[config.mk]
export PLATFORM = asap7
export DESIGN_NAME = i2s_tx_master
export DESIGN_NICKNAME = d
export VERILOG_FILES = /design/src/rtl/i2s_tx_master.sv
export SDC_FILE = /design/constraint.sdc
export NUM_CORES = 1
export LEC_CHECK = 0
export ABC_AREA = 1
export BUFFER_PORTS_ARGS = -buffer_cell BUFx2_ASAP7_75t_R
export CAP_MARGIN = 10
export CORE_MARGIN = 3
export CORE_UTILIZATION = 61
export CORNER = TC
export CTS_BUF_LIST = BUFx8_ASAP7_75t_R
export CTS_CLUSTER_DIAMETER = 25
export DETAILED_ROUTE_END_ITERATION = 8
export PLACE_DENSITY = 0.83
export SYNTH_ARGS = -nofsm -noshare
export SYNTH_HDL_FRONTEND = slang
export SYNTH_SLANG_ARGS = --single-unit
export TNS_END_PERCENT = 10
[constraint.sdc]
# times in ps, capacitances in fF
create_clock -name clk_i -period 872 [get_ports clk_i]
set_input_delay 174.4 -clock clk_i [delete_from_list [all_inputs] [get_ports clk_i]]
set_output_delay 174.4 -clock clk_i [all_outputs]
set_load 0.5 [all_outputs]
[src/rtl/i2s_tx_master.sv]
// Stereo I2S / left-justified transmitter, master mode.
// Divides clk_i down to SCK, drives WS, and shifts AUDIO_DW-bit samples out
// MSB-first inside SLOT_DW-bit slots. A one-frame holding buffer decouples
// the sample source from the frame timing; an empty buffer at frame load
// sends a silent frame and pulses underrun_o.
module i2s_tx_master #(
    parameter int AUDIO_DW = 16,
    parameter int SLOT_DW  = 32,
    parameter int CLK_DIV  = 4
) (
    input  logic                clk_i,
    input  logic                rst_ni,
    input  logic                en_i,
    input  logic                mode_i,
    input  logic [AUDIO_DW-1:0] l_data_i,
    input  logic [AUDIO_DW-1:0] r_data_i,
    input  logic                data_valid_i,
    output logic                data_ready_o,
    output logic                sck_o,
    output logic                ws_o,
    output logic                sd_o,
    output logic                frame_start_o,
    output logic                underrun_o
);

    localparam int BIT_W = $clog2(2 * SLOT_DW);
    localparam int DIV_W = (CLK_DIV > 1) ? $clog2(CLK_DIV) : 1;

    localparam logic [DIV_W-1:0] DIV_LAST = DIV_W'(CLK_DIV - 1);
    localparam logic [BIT_W-1:0] BIT_LAST = BIT_W'(2 * SLOT_DW - 1);
    localparam logic [BIT_W-1:0] SLOT_LEN = BIT_W'(SLOT_DW);

    // Holding buffer
    logic                hold_valid;
    logic [AUDIO_DW-1:0] hold_l;
    logic [AUDIO_DW-1:0] hold_r;

    // Active frame
    logic [AUDIO_DW-1:0] act_l;
    logic [AUDIO_DW-1:0] act_r;
    logic                mode_q;

    // Bit timing
    logic                running;
    logic [DIV_W-1:0]    div_cnt;
    logic                sck_q;
    logic [BIT_W-1:0]    bit_cnt;
    logic                dly_q;

    logic                frame_start_q;
    logic                underrun_q;

    // Decoded events
    logic                div_wrap;
    logic                fall_tick;
    logic                start_load;
    logic                frame_load;
    logic                accept;

    // Serial mapping
    logic                in_right;
    logic [BIT_W-1:0]    slot_pos;
    logic [AUDIO_DW-1:0] cur_word;
    logic [AUDIO_DW-1:0] shifted;
    logic                lj_bit;

    // Handshake: a pair transfers on any clk_i edge where data_valid_i and
    // data_ready_o are both high; data_ready_o depends only on the buffer
    // state (never on data_valid_i), and the source must hold data stable
    // while data_valid_i is high and data_ready_o is low.
    assign accept       = data_valid_i && !hold_valid;
    assign data_ready_o = !hold_valid;

    // Event decode; disable (en_i low) overrides every timing event.
    always_comb begin
        div_wrap   = running && en_i && (div_cnt == DIV_LAST);
        fall_tick  = div_wrap && sck_q;
        start_load = en_i && !running;
        frame_load = start_load || (fall_tick && (bit_cnt == BIT_LAST));
    end

    // Select the current slot's word and pick its MSB-first bit; shifting by
    // a slot position past the sample width yields the zero padding.
    always_comb begin
        in_right = (bit_cnt >= SLOT_LEN);
        slot_pos = in_right ? (bit_cnt - SLOT_LEN) : bit_cnt;
        cur_word = in_right ? act_r : act_l;
        shifted  = cur_word << slot_pos;
        lj_bit   = shifted[AUDIO_DW-1];
    end

    assign sck_o         = sck_q;
    assign ws_o          = running && in_right;
    assign sd_o          = running && (mode_q ? lj_bit : dly_q);
    assign frame_start_o = frame_start_q;
    assign underrun_o    = underrun_q;

    // Holding buffer: a load drains a full buffer; otherwise accept a new pair.
    always_ff @(posedge clk_i or negedge rst_ni) begin
        if (!rst_ni) begin
            hold_valid <= 1'b0;
            hold_l     <= '0;
            hold_r     <= '0;
        end else if (frame_load && hold_valid) begin
            hold_valid <= 1'b0;
        end else if (accept) begin
            hold_valid <= 1'b1;
            hold_l     <= l_data_i;
            hold_r     <= r_data_i;
        end
    end

    // Frame load: capture mode and the next pair (or silence) plus status pulses.
    always_ff @(posedge clk_i or negedge rst_ni) begin
        if (!rst_ni) begin
            act_l         <= '0;
            act_r         <= '0;
            mode_q        <= 1'b0;
            frame_start_q <= 1'b0;
            underrun_q    <= 1'b0;
        end else begin
            frame_start_q <= frame_load;
            underrun_q    <= frame_load && !hold_valid;
            if (frame_load) begin
                mode_q <= mode_i;
                act_l  <= hold_valid ? hold_l : '0;
                act_r  <= hold_valid ? hold_r : '0;
            end
        end
    end

    // SCK divider, bit counter and one-bit I2S delay; WS/SD change with SCK's fall.
    always_ff @(posedge clk_i or negedge rst_ni) begin
        if (!rst_ni) begin
            running <= 1'b0;
            div_cnt <= '0;
            sck_q   <= 1'b0;
            bit_cnt <= '0;
            dly_q   <= 1'b0;
        end else if (!en_i) begin
            running <= 1'b0;
            div_cnt <= '0;
            sck_q   <= 1'b0;
            bit_cnt <= '0;
            dly_q   <= 1'b0;
        end else if (!running) begin
            running <= 1'b1;
            div_cnt <= '0;
            sck_q   <= 1'b0;
            bit_cnt <= '0;
            dly_q   <= 1'b0;
        end else begin
            if (div_wrap) begin
                div_cnt <= '0;
                sck_q   <= !sck_q;
            end else begin
                div_cnt <= div_cnt + DIV_W'(1);
            end
            if (fall_tick) begin
                dly_q   <= lj_bit;
                bit_cnt <= (bit_cnt == BIT_LAST) ? '0 : bit_cnt + BIT_W'(1);
            end
        end
    end

endmodule

==> results.sh, run 1 <==
export IMPL_whs_ps=57.3
export IMPL_maxSlewViolCount=0
export IMPL_crit_buf_inv=3
export IMPL_grt_max_degree=80
export IMPL_ctsHoldBuffers=0
export IMPL_p_int_w=0.000214
export IMPL_leakagePower_nw=46.2
export IMPL_path_cells="BUFx3 -> INVx1 -> NAND2x1 -> AO21x1 -> AOI21x1 -> NOR2x1 -> NOR2x1 -> OAI21x1 -> AOI21x1 -> BUFx2"
export IMPL_rows=36
export IMPL_drtIter0Drc=125
export IMPL_slowest_stage="INVx1"
export IMPL_syn_inst=438
export IMPL_arrival_ps=392
export IMPL_required_ps=698
export IMPL_cts_setup_buffers=0
export IMPL_comb_power_share=0.301
export IMPL_start_util=0.634
export IMPL_via_count=3812
export IMPL_die_area_sq_um=258
export IMPL_worst_pin_slew_ps=278
export IMPL_yosys_warnings=1
export IMPL_grt_ovfl_total=0
export IMPL_diodes=0
export IMPL_maxSlewHeadroom=0.131
export IMPL_seqCellArea_sq_um=29.9
export IMPL_grt_use_total=0.0496
export IMPL_drive_above_1_share=0.236
export IMPL_worst_path_largest_cell_delay_ps=72
export IMPL_yosysSeqAreaShare=0.484
export IMPL_synth_seq_cells=79
export IMPL_n_fill_cell=534
export IMPL_place_congestion=0.564
export IMPL_skew_ps=3.43
export IMPL_cts_resized=0
export IMPL_cts_path_max_buffers=2
export IMPL_cpLargestDelayFamily="buffers and inverters"
export IMPL_grt_pass1_vias=3596
export IMPL_cts_tree="built"
export IMPL_rsz0062_at_grt="false"
export IMPL_syn_to_final_growth_pct=14.7
export IMPL_die_w_um=16.1
export IMPL_fmax_mhz=1760
export IMPL_core_sq_um=97.6
export IMPL_power_switching_w=0.000109
export IMPL_root_buffer="BUFx8"
export IMPL_grt_first_pass_wirelength_mm=1.73
export IMPL_drt_first_pass_iters=4
export IMPL_stdcell_count=624
export IMPL_sw_frac_of_total=0.337
export IMPL_htree_levels=3
export IMPL_cts_made_buffers=9
export IMPL_fin_crit_sh=0.650
export IMPL_dp_hpwl_um=791
export IMPL_finalNetCount=584
export IMPL_detail_route_antenna_nets=0
export IMPL_dieHeight_um=16.1
export IMPL_ir_drop_v=0.00159
export IMPL_cp_end_kind="output pin"
export IMPL_drt_vias_per_instance=6.11
export IMPL_dp_cells=608
export IMPL_clk_pin_slew_ps=17
export IMPL_syn_area_sq_um=61.9
export IMPL_critical_path_class="reg -> out"
export IMPL_post_route_min_period_ps=567
export IMPL_multi_input_area_sq_um=28.2
export IMPL_status="completed"
export IMPL_clk_latency_ps=54
export IMPL_synth_cell_types=23
export IMPL_io_pins=43
export IMPL_cts_sinks=79
export IMPL_hold_path_class="reg -> reg"
export IMPL_crit_fanout=27
export IMPL_drc=0
export IMPL_pwr_share_seq=0.451
export IMPL_synth_area_per_cell_sq_um=0.141
export IMPL_finalHoldViolations=0
export IMPL_cp_start_kind="register"
export IMPL_wl_per_cell_um=1.65
export IMPL_wl_mm=1.03
export IMPL_drv_cap=0
export IMPL_setup_violations=0
export IMPL_p_per_area_mw_per_mm2=4550
export IMPL_power_frac_clock=0.248
export IMPL_io_buffers=42
export IMPL_final_setup_tns_ps=0
[synth_stat cells, drive strengths merged]
cell type	n	area share
AND2	8	0.012
AND3	5	0.0071
AO21	57	0.081
AOI21	13	0.025
BUF	25	0.033
DFFASRHQN	79	0.48
INV	37	0.027
NAND2	76	0.12
NAND3	2	0.0073
NOR2	51	0.074
OA21	6	0.0099
OAI21	10	0.019
OR2	32	0.045
OR3	36	0.051
TIEHI	1	0.00071
[state kept, by name (all words and copies together), names as in the netlist]
| register | flops |
|---|---|
| act_l | 16 |
| act_r | 16 |
| bit_cnt | 6 |
| div_cnt | 2 |
| dly_q | 1 |
| frame_start_o | 1 |
| hold_l | 16 |
| hold_r | 16 |
| hold_valid | 1 |
| mode_q | 1 |
| running | 1 |
| sck_o | 1 |
| underrun_o | 1 |
[layer usage]
metal / GRT usage / vias up / wire length (um)
M7: 0 / - / 0
M6: 0 / 0 / 0
M5: 0.0187 / 0 / 42
M4: 0.0287 / 29 / 153
M3: 0.0876 / 219 / 459
M2: 0.110 / 2043 / 377
M1: - / 1521 / -
[worst reg2reg max path, stage delays in order (launching register included)]
cell,delay (ps)
DFFASRHQNx1,106
NOR2x2,39
AND2x4,31
NAND3x2,20
NOR2x2,18
AOI21x1,58
INVx3,47
NAND2x2,67
NAND2x1,36
NAND2x2,19
[metrics by stage]
| stage | total power, W | cell area [sq um] | setup WS, ps | util |
|---|---|---|---|---|
| floorplan | 0.000232 | 65.3 | 454 | - |
| global placement | 0.000243 | 68.6 | 356 | 0.702 |
| detailed placement | 0.000245 | 68.8 | 358 | 0.704 |
| CTS | 0.000324 | 70.9 | 312 | 0.727 |
| global route | 0.000335 | 70.9 | 291 | 0.727 |
| finish | 0.000323 | 70.9 | 305 | 0.727 |
[cells in the final DEF, fill, tap and decap left out]
cell / instances
NOR2x1: 49
INVx1: 35
BUFx2: 42
BUFx10: 1
NAND2x1: 58
NAND3x2: 1
INVx2: 2
BUFx8: 9
OR3x1: 36
NOR2x2: 2
INVx6: 2
AND3x1: 5
DFFASRHQNx1: 79
OR2x2: 32
NAND2x2: 18
AND2x2: 7
NAND3x1: 1
BUFx3: 2
INVx4: 2
AND2x4: 1
AOI21x1: 13
INVx3: 3
AO21x1: 57
OA21x2: 6
TIEHIx1: 79
OAI21x1: 10
[final cells by class]
cell class,count,area share
multi-input combinational,296,0.397
clock buffer,9,0.0222
sequential,79,0.422
inverter,37,0.0236
clock inverter,7,0.00843
tie,79,0.0487
tap,72,0.0296
timing repair buffer,45,0.0485
[power groups by stage]
stage,combinational (W),clock (W),sequential (W)
2_1_floorplan,0.0000895,0,0.000143
3_3_place_gp,0.0000956,0,0.000148
3_5_place_dp,0.0000972,0,0.000148
4_1_cts,0.0000977,0.0000809,0.000146
5_1_grt,0.000103,0.0000843,0.000148
6_report,0.0000973,0.0000800,0.000146
[cell families after synthesis]
logic type	count (synthesis)	share of synthesized area
compound gates	86	0.134
simple gates	210	0.321
flops	79	0.484
buf+inv	62	0.0603
other cells	1	0.000707
[final timing paths]
kind,endpoint,start,depth (start not counted),slack (ps)
worst max-delay path,sd_o,bit_cnt[5],10,305
worst min-delay path,div_cnt[1],div_cnt[1],1,57
worst max register to register,act_l[6],bit_cnt[0],9,414
worst min register to register,div_cnt[1],div_cnt[1],1,57
max in group asynchronous,bit_cnt[3],rst_ni,2,633
min in group asynchronous,act_r[12],rst_ni,2,160
Power figures use the tool's default switching activity.
==> run 2, diff against run 1 <==
==> constraint.sdc (replaced) <==
# times in ps, capacitances in fF
create_clock -name clk_i -period 576 [get_ports clk_i]
set_input_delay 115.2 -clock clk_i [delete_from_list [all_inputs] [get_ports clk_i]]
set_output_delay 115.2 -clock clk_i [all_outputs]
set_load 0.5 [all_outputs]
==> run 2 against run 1 <==
Net effect:
- first-iteration DRC count rose by 24%
- critical path depth down 1
- highest routed layer unchanged
- sequential cell count unchanged
- clock skew fell by 0.38 ps
- sequential share of layout area decreased by 0.12 points
- critical endpoint unchanged
==> results.sh, run 2 (synthesis results as in run 1) <==
export IMPL_reg2reg_slack_ps=174
export IMPL_worstHoldPathCells=1
export IMPL_fin_area_sq_um=71.2
export IMPL_p_per_area_mw_per_mm2=6970
export IMPL_wl_mm=1.05
export IMPL_cts_made_buffers=9
export IMPL_hold_path_class="reg -> reg"
export IMPL_drc=0
export IMPL_io_pins=43
export IMPL_final_cell_mix="DFFASRHQNx1, TIEHIx1, NAND2x1"
export IMPL_comb_power_share=0.306
export IMPL_hold_start="div_cnt[1]"
export IMPL_whs_endpoint="div_cnt[1]"
export IMPL_sw_frac_of_total=0.327
export IMPL_pwr_share_seq=0.436
export IMPL_clk_pin_slew_ps=17
export IMPL_htree_levels=3
export IMPL_required_ps=461
export IMPL_seqCellArea_sq_um=29.9
export IMPL_clk_latency_ps=54
export IMPL_regToRegEndpoint="act_r[14]"
export IMPL_worst_pin_slew_ps=278
export IMPL_die_area_sq_um=258
export IMPL_drt_vias_per_instance=6.14
export IMPL_cts_setup_buffers=0
export IMPL_rsz0062_at_grt="false"
export IMPL_grt_use_total=0.0500
export IMPL_cts_path_max_buffers=2
export IMPL_place_area_sq_um=68.8
export IMPL_dp_hpwl_um=782
export IMPL_cts_sinks=79
export IMPL_drive_above_1_share=0.238
export IMPL_syn_to_final_growth_pct=15.0
export IMPL_grt_ovfl_total=0
export IMPL_crit_top_cell="NOR2x1"
export IMPL_multi_input_area_sq_um=28.2
export IMPL_detail_route_antenna_nets=0
export IMPL_drt_first_pass_iters=3
export IMPL_dieHeight_um=16.1
export IMPL_finalHoldViolations=0
export IMPL_r2r_start="bit_cnt[0]"
export IMPL_arrival_ps=350
export IMPL_skew_ps=3.05
export IMPL_drv_cap=0
export IMPL_maxSlewHeadroom=0.130
export IMPL_final_setup_tns_ps=0
export IMPL_rows=36
export IMPL_cts_resized=0
export IMPL_cp_end_kind="output pin"
export IMPL_m4_length_um=159
export IMPL_path_cells="BUFx3 -> AND2x2 -> OR3x1 -> NAND2x1 -> NOR2x1 -> NOR2x1 -> OAI21x1 -> AOI21x1 -> BUFx2"
export IMPL_diodes=0
export IMPL_slowest_stage="DFFASRHQNx1"
export IMPL_power_switching_w=0.000163
export IMPL_start_util=0.634
export IMPL_grt_first_pass_wirelength_mm=1.74
export IMPL_dr_wl_m3_um=456
export IMPL_fin_crit_sh=0.808
export IMPL_post_route_min_period_ps=466
export IMPL_die_w_um=16.1
export IMPL_ctsHoldBuffers=0
export IMPL_routedLengthm2_um=381
export IMPL_root_buffer="BUFx8"
export IMPL_worst_path_largest_cell_delay_ps=77
export IMPL_top_layer="M5"
export IMPL_p_int_w=0.000334
export IMPL_status="completed"
export IMPL_ir_drop_v=0.00203
export IMPL_dp_cells=610
export IMPL_wl_per_cell_um=1.67
export IMPL_r2r_cells=9
export IMPL_maxSlewViolCount=0
export IMPL_fmax_mhz=2150
export IMPL_setup_violations=0
export IMPL_via_count=3841
export IMPL_finalNetCount=586
export IMPL_critical_path_class="reg -> out"
export IMPL_cp_start_kind="register"
export IMPL_grt_max_degree=66
export IMPL_cts_tree="built"
export IMPL_drtIter0Drc=155
export IMPL_core_sq_um=97.6
export IMPL_place_congestion=0.549
export IMPL_n_fill_cell=524
export IMPL_io_buffers=42
export IMPL_grt_pass1_vias=3639
export IMPL_power_frac_clock=0.258
export IMPL_stdcell_count=626
export IMPL_crit_fanout=23
export IMPL_leakagePower_nw=46.4
run 2: final cells by class:
type | instances | share of cell area
clock buffers | 11 | 0.0270
clock inverters | 5 | 0.00553
flip-flops and latches | 79 | 0.421
well taps | 72 | 0.0295
repair buffers | 47 | 0.0492
inverters | 37 | 0.0236
tie cells | 79 | 0.0486
multi-input cells | 296 | 0.396
run 2: power groups by stage:
stage | combinational (W) | sequential (W) | clock [W]
floorplan | 0.000135 | 0.000216 | 0
global placement | 0.000149 | 0.000219 | 0
detailed placement | 0.000151 | 0.000220 | 0
CTS | 0.000152 | 0.000217 | 0.000128
global route | 0.000161 | 0.000219 | 0.000133
finish | 0.000152 | 0.000217 | 0.000128
run 2: worst max-delay path by stage:
stage	startpoint	end	slack (ps)
6_report	bit_cnt[5]	sd_o	110
5_1_grt	bit_cnt[0]	sd_o	98
4_1_cts	bit_cnt[5]	sd_o	112
3_5_place_dp	bit_cnt[5]	sd_o	171
3_3_place_gp	bit_cnt[5]	sd_o	175
2_1_floorplan	bit_cnt[5]	sd_o	217
run 2: metrics by stage:
stage / worst slack (ps) / util / power [W] / hold slack [ps]
final: 110 / 0.729 / 0.000496 / 57.8
after global routing: 97.7 / 0.729 / 0.000513 / 60.7
after CTS: 112 / 0.729 / 0.000497 / 58.9
after detailed placement: 171 / 0.705 / 0.000371 / 59.4
after global placement: 175 / 0.705 / 0.000368 / 57.7
after floorplan: 217 / - / 0.000351 / 56.0
run 2: layer usage:
layer / vias to the layer above / GRT usage
M1: 1525 / -
M5: 0 / 0.0205
M3: 235 / 0.0885
M2: 2052 / 0.111
M6: 0 / 0
M4: 29 / 0.0270
M7: - / 0
run 2: critical path: cells and delay by family (launching register included):
kind,cells,cell delay [ps]
AND/OR/NAND/NOR,5,111
flip-flops,1,77
buffers and inverters,2,72
AO/OA/AOI/OAI,2,30
==> run 3, diff against run 2 <==
--- a/config.mk
+++ b/config.mk
@@ -5,7 +5,7 @@
 export SDC_FILE = /design/constraint.sdc
 export NUM_CORES = 1
 export LEC_CHECK = 0
-export ABC_AREA = 1
+export ABC_AREA = 0
 export BUFFER_PORTS_ARGS = -buffer_cell BUFx2_ASAP7_75t_R
 export CAP_MARGIN = 10
 export CORE_MARGIN = 3
@@ -14,7 +14,7 @@
 export CTS_BUF_LIST = BUFx8_ASAP7_75t_R
 export CTS_CLUSTER_DIAMETER = 25
 export DETAILED_ROUTE_END_ITERATION = 8
-export PLACE_DENSITY = 0.83
+export PLACE_DENSITY = 0.84
 export SYNTH_ARGS = -nofsm -noshare
 export SYNTH_HDL_FRONTEND = slang
 export SYNTH_SLANG_ARGS = --single-unit
==> constraint.sdc (replaced) <==
# times in ps, capacitances in fF
create_clock -name clk_i -period 468 [get_ports clk_i]
set_input_delay 93.6 -clock clk_i [delete_from_list [all_inputs] [get_ports clk_i]]
set_output_delay 93.6 -clock clk_i [all_outputs]
set_load 0.5 [all_outputs]
==> run 3 against run 2 <==
Net effect:
- clock power is 7% higher
- area after synthesis is 14% lower
- core utilization is 3.1 points higher
- power is 9.7% higher
- wire length is 10% lower
- sequential share of layout area is 5.6 points higher
- register-to-register slack worse by 92 ps
- design area is 12% lower
- critical path depth is 1 lower
- global-route usage hardly changed
- critical path type unchanged
- highest routed layer unchanged
==> results.sh, run 3 <==
export IMPL_finalNetCount=494
export IMPL_htree_levels=3
export IMPL_synth_flop_cell="DFFASRHQNx1"
export IMPL_synth_area_leaders="DFFASRHQNx1, OAI21x1, NOR2x1"
export IMPL_synth_area_per_cell_sq_um=0.157
export IMPL_drtIter0Drc=116
export IMPL_yosys_warnings=1
export IMPL_io_pins=43
export IMPL_fmax_mhz=2300
export IMPL_rows=33
export IMPL_setup_violations=0
export IMPL_yosys_area_share_xor_xnor=0.00899
export IMPL_cp_start_kind="register"
export IMPL_io_buffers=42
export IMPL_syn_inst=340
export IMPL_grt_pass1_vias=3138
export IMPL_worst_pin_slew_ps=246
export IMPL_drt_vias_per_instance=6.40
export IMPL_crit_fanout=35
export IMPL_final_cell_mix="DFFASRHQNx1, TIEHIx1, BUFx2"
export IMPL_regToRegEndpoint="act_l[3]"
export IMPL_fin_area_sq_um=62.9
export IMPL_cts_sinks=79
export IMPL_fin_crit_sh=0.929
export IMPL_m4_length_um=116
export IMPL_dp_cells=512
export IMPL_root_buffer="BUFx8"
export IMPL_start_util=0.646
export IMPL_slowest_stage="BUFx3"
export IMPL_endpoint="sd_o"
export IMPL_cts_setup_buffers=0
export IMPL_cts_resized=0
export IMPL_r2r_start="div_cnt[0]"
export IMPL_cts_tree="built"
export IMPL_dr_wl_m3_um=438
export IMPL_detail_route_antenna_nets=0
export IMPL_rsz0062_at_grt="false"
export IMPL_synth_most_common_cell="DFFASRHQNx1"
export IMPL_wl_per_cell_um=1.78
export IMPL_stdcell_count=527
export IMPL_place_area_sq_um=60.9
export IMPL_die_w_um=15.4
export IMPL_required_ps=374
export IMPL_ctsHoldBuffers=0
export IMPL_clk_latency_ps=53
export IMPL_path_cells="BUFx3 -> NAND2x1 -> OA211x2 -> OA21x2 -> OR4x1 -> AOI22x1 -> OAI21x1 -> BUFx2"
export IMPL_grt_use_total=0.0501
export IMPL_maxSlewHeadroom=0.230
export IMPL_drc=0
export IMPL_cpLargestDelayFamily="compound AO/OA/AOI/OAI gates"
export IMPL_routedLengthm2_um=319
export IMPL_arrival_ps=341
export IMPL_yosysTopAreaCell="DFFASRHQNx1"
export IMPL_crit_cells=8
export IMPL_yosysSeqAreaShare=0.560
export IMPL_drv_cap=0
export IMPL_skew_ps=3.13
export IMPL_cts_path_max_buffers=2
export IMPL_dp_worst_setup_slack_ps=86.4
export IMPL_synth_simple_area_share=0.185
export IMPL_cp_end_kind="output pin"
export IMPL_status="completed"
export IMPL_drive_above_1_share=0.213
export IMPL_yosys_area_share_adder=0
export IMPL_drt_first_pass_iters=4
export IMPL_cts_made_buffers=9
export IMPL_clk_pin_slew_ps=16
export IMPL_critical_path_class="reg -> out"
export IMPL_synth_compound_area_frac=0.192
export IMPL_r2r_cells=7
export IMPL_synthArstFlopShare=1.00
export IMPL_syn_area_sq_um=53.5
export IMPL_cp_startpoint="bit_cnt[5]"
export IMPL_grt_first_pass_wirelength_mm=1.53
export IMPL_synth_comb_area_leader="compound AO/OA/AOI/OAI gates"
export IMPL_dieHeight_um=15.4
export IMPL_wl_um=938
export IMPL_finalHoldViolations=0
export IMPL_reg2reg_slack_ps=83
export IMPL_ir_drop_v=0.00264
export IMPL_synth_cell_types=26
export IMPL_dp_hpwl_um=702
export IMPL_core_sq_um=82.8
export IMPL_die_area_sq_um=236
export IMPL_diodes=0
export IMPL_worst_path_largest_cell_delay_ps=57
export IMPL_hold_path_class="in -> reg"
export IMPL_synth_commonest_cells="DFFASRHQNx1, NOR2x1, OR3x1"
export IMPL_grt_max_degree=80
export IMPL_grt_ovfl_total=0
export IMPL_synth_seq_cells=79
export IMPL_synth_top_area_share=0.560
export IMPL_p_per_area_mw_per_mm2=8660
export IMPL_maxSlewViolCount=0
export IMPL_top_layer="M5"
export IMPL_final_setup_tns_ps=0
export IMPL_via_count=3373
export IMPL_post_route_min_period_ps=435
export IMPL_place_congestion=0.556
export IMPL_syn_to_final_growth_pct=17.5
export IMPL_leakagePower_nw=39.8
export IMPL_postLayoutSetupSlackWorst_ps=33.3
export IMPL_crit_buf_inv=2
-- run 3: cell count changes in the layout (fill, tap and decap cells not counted), sizes merged, moves of 3 or more --
cell,delta
OA211,+15
OR2,-30
INV,-9
AO21,-21
NOR2,-14
OR4,+3
AOI21,-12
OAI21,+24
NAND2,-57
-- run 3: area by class of cell --
type,instances,area [sq um]
sequential,79,29.9
multi-input combinational,212,20.6
fill,420,19.9
timing repair buffer,49,3.73
tie,79,3.46
tap,66,1.92
clock buffer,9,1.57
inverter,27,1.21
clock inverter,6,0.365
-- run 3: how the worst min path moves through the flow --
stage	start	end	slack, ps	cells past startpoint
final	en_i	running	48	1
after global routing	en_i	running	46	1
after CTS	en_i	running	47	1
after detailed placement	act_l[9]	act_l[9]	57	1
after global placement	dly_q	dly_q	57	1
after floorplan	dly_q	dly_q	54	1
-- run 3: metrics by stage --
stage | util | power, W | hold slack [ps]
after detailed placement | 0.736 | 0.000411 | 56.6
after floorplan | - | 0.000387 | 54.3
final | 0.760 | 0.000544 | 47.6
after global routing | 0.760 | 0.000563 | 45.8
after global placement | 0.736 | 0.000408 | 56.6
after CTS | 0.760 | 0.000545 | 46.5
-- run 3: power breakdown --
| part | switching (W) | internal, W | total [W] |
|---|---|---|---|
| Combinational | 0.0000651 | 0.0000642 | 0.000129 |
| Clock | 0.0000683 | 0.0000690 | 0.000137 |
| Sequential | 0.0000433 | 0.000234 | 0.000278 |
| Total | 0.000177 | 0.000368 | 0.000544 |
-- run 3: cells by family (layout without fill, tap and decap cells) --
group / Yosys count / count (layout)
AO/OA/AOI/OAI: 97 / 97
buffers and inverters: 48 / 91
other: 1 / 79
AND/OR/NAND/NOR: 112 / 112
flip-flops: 79 / 79
XOR/XNOR: 3 / 3
-- run 3: metal layers --
layer,up-vias,track usage
M2,1825,0.106
M3,213,0.0915
M6,0,0
M4,37,0.0240
M7,-,0
M5,0,0.0257
M1,1298,-
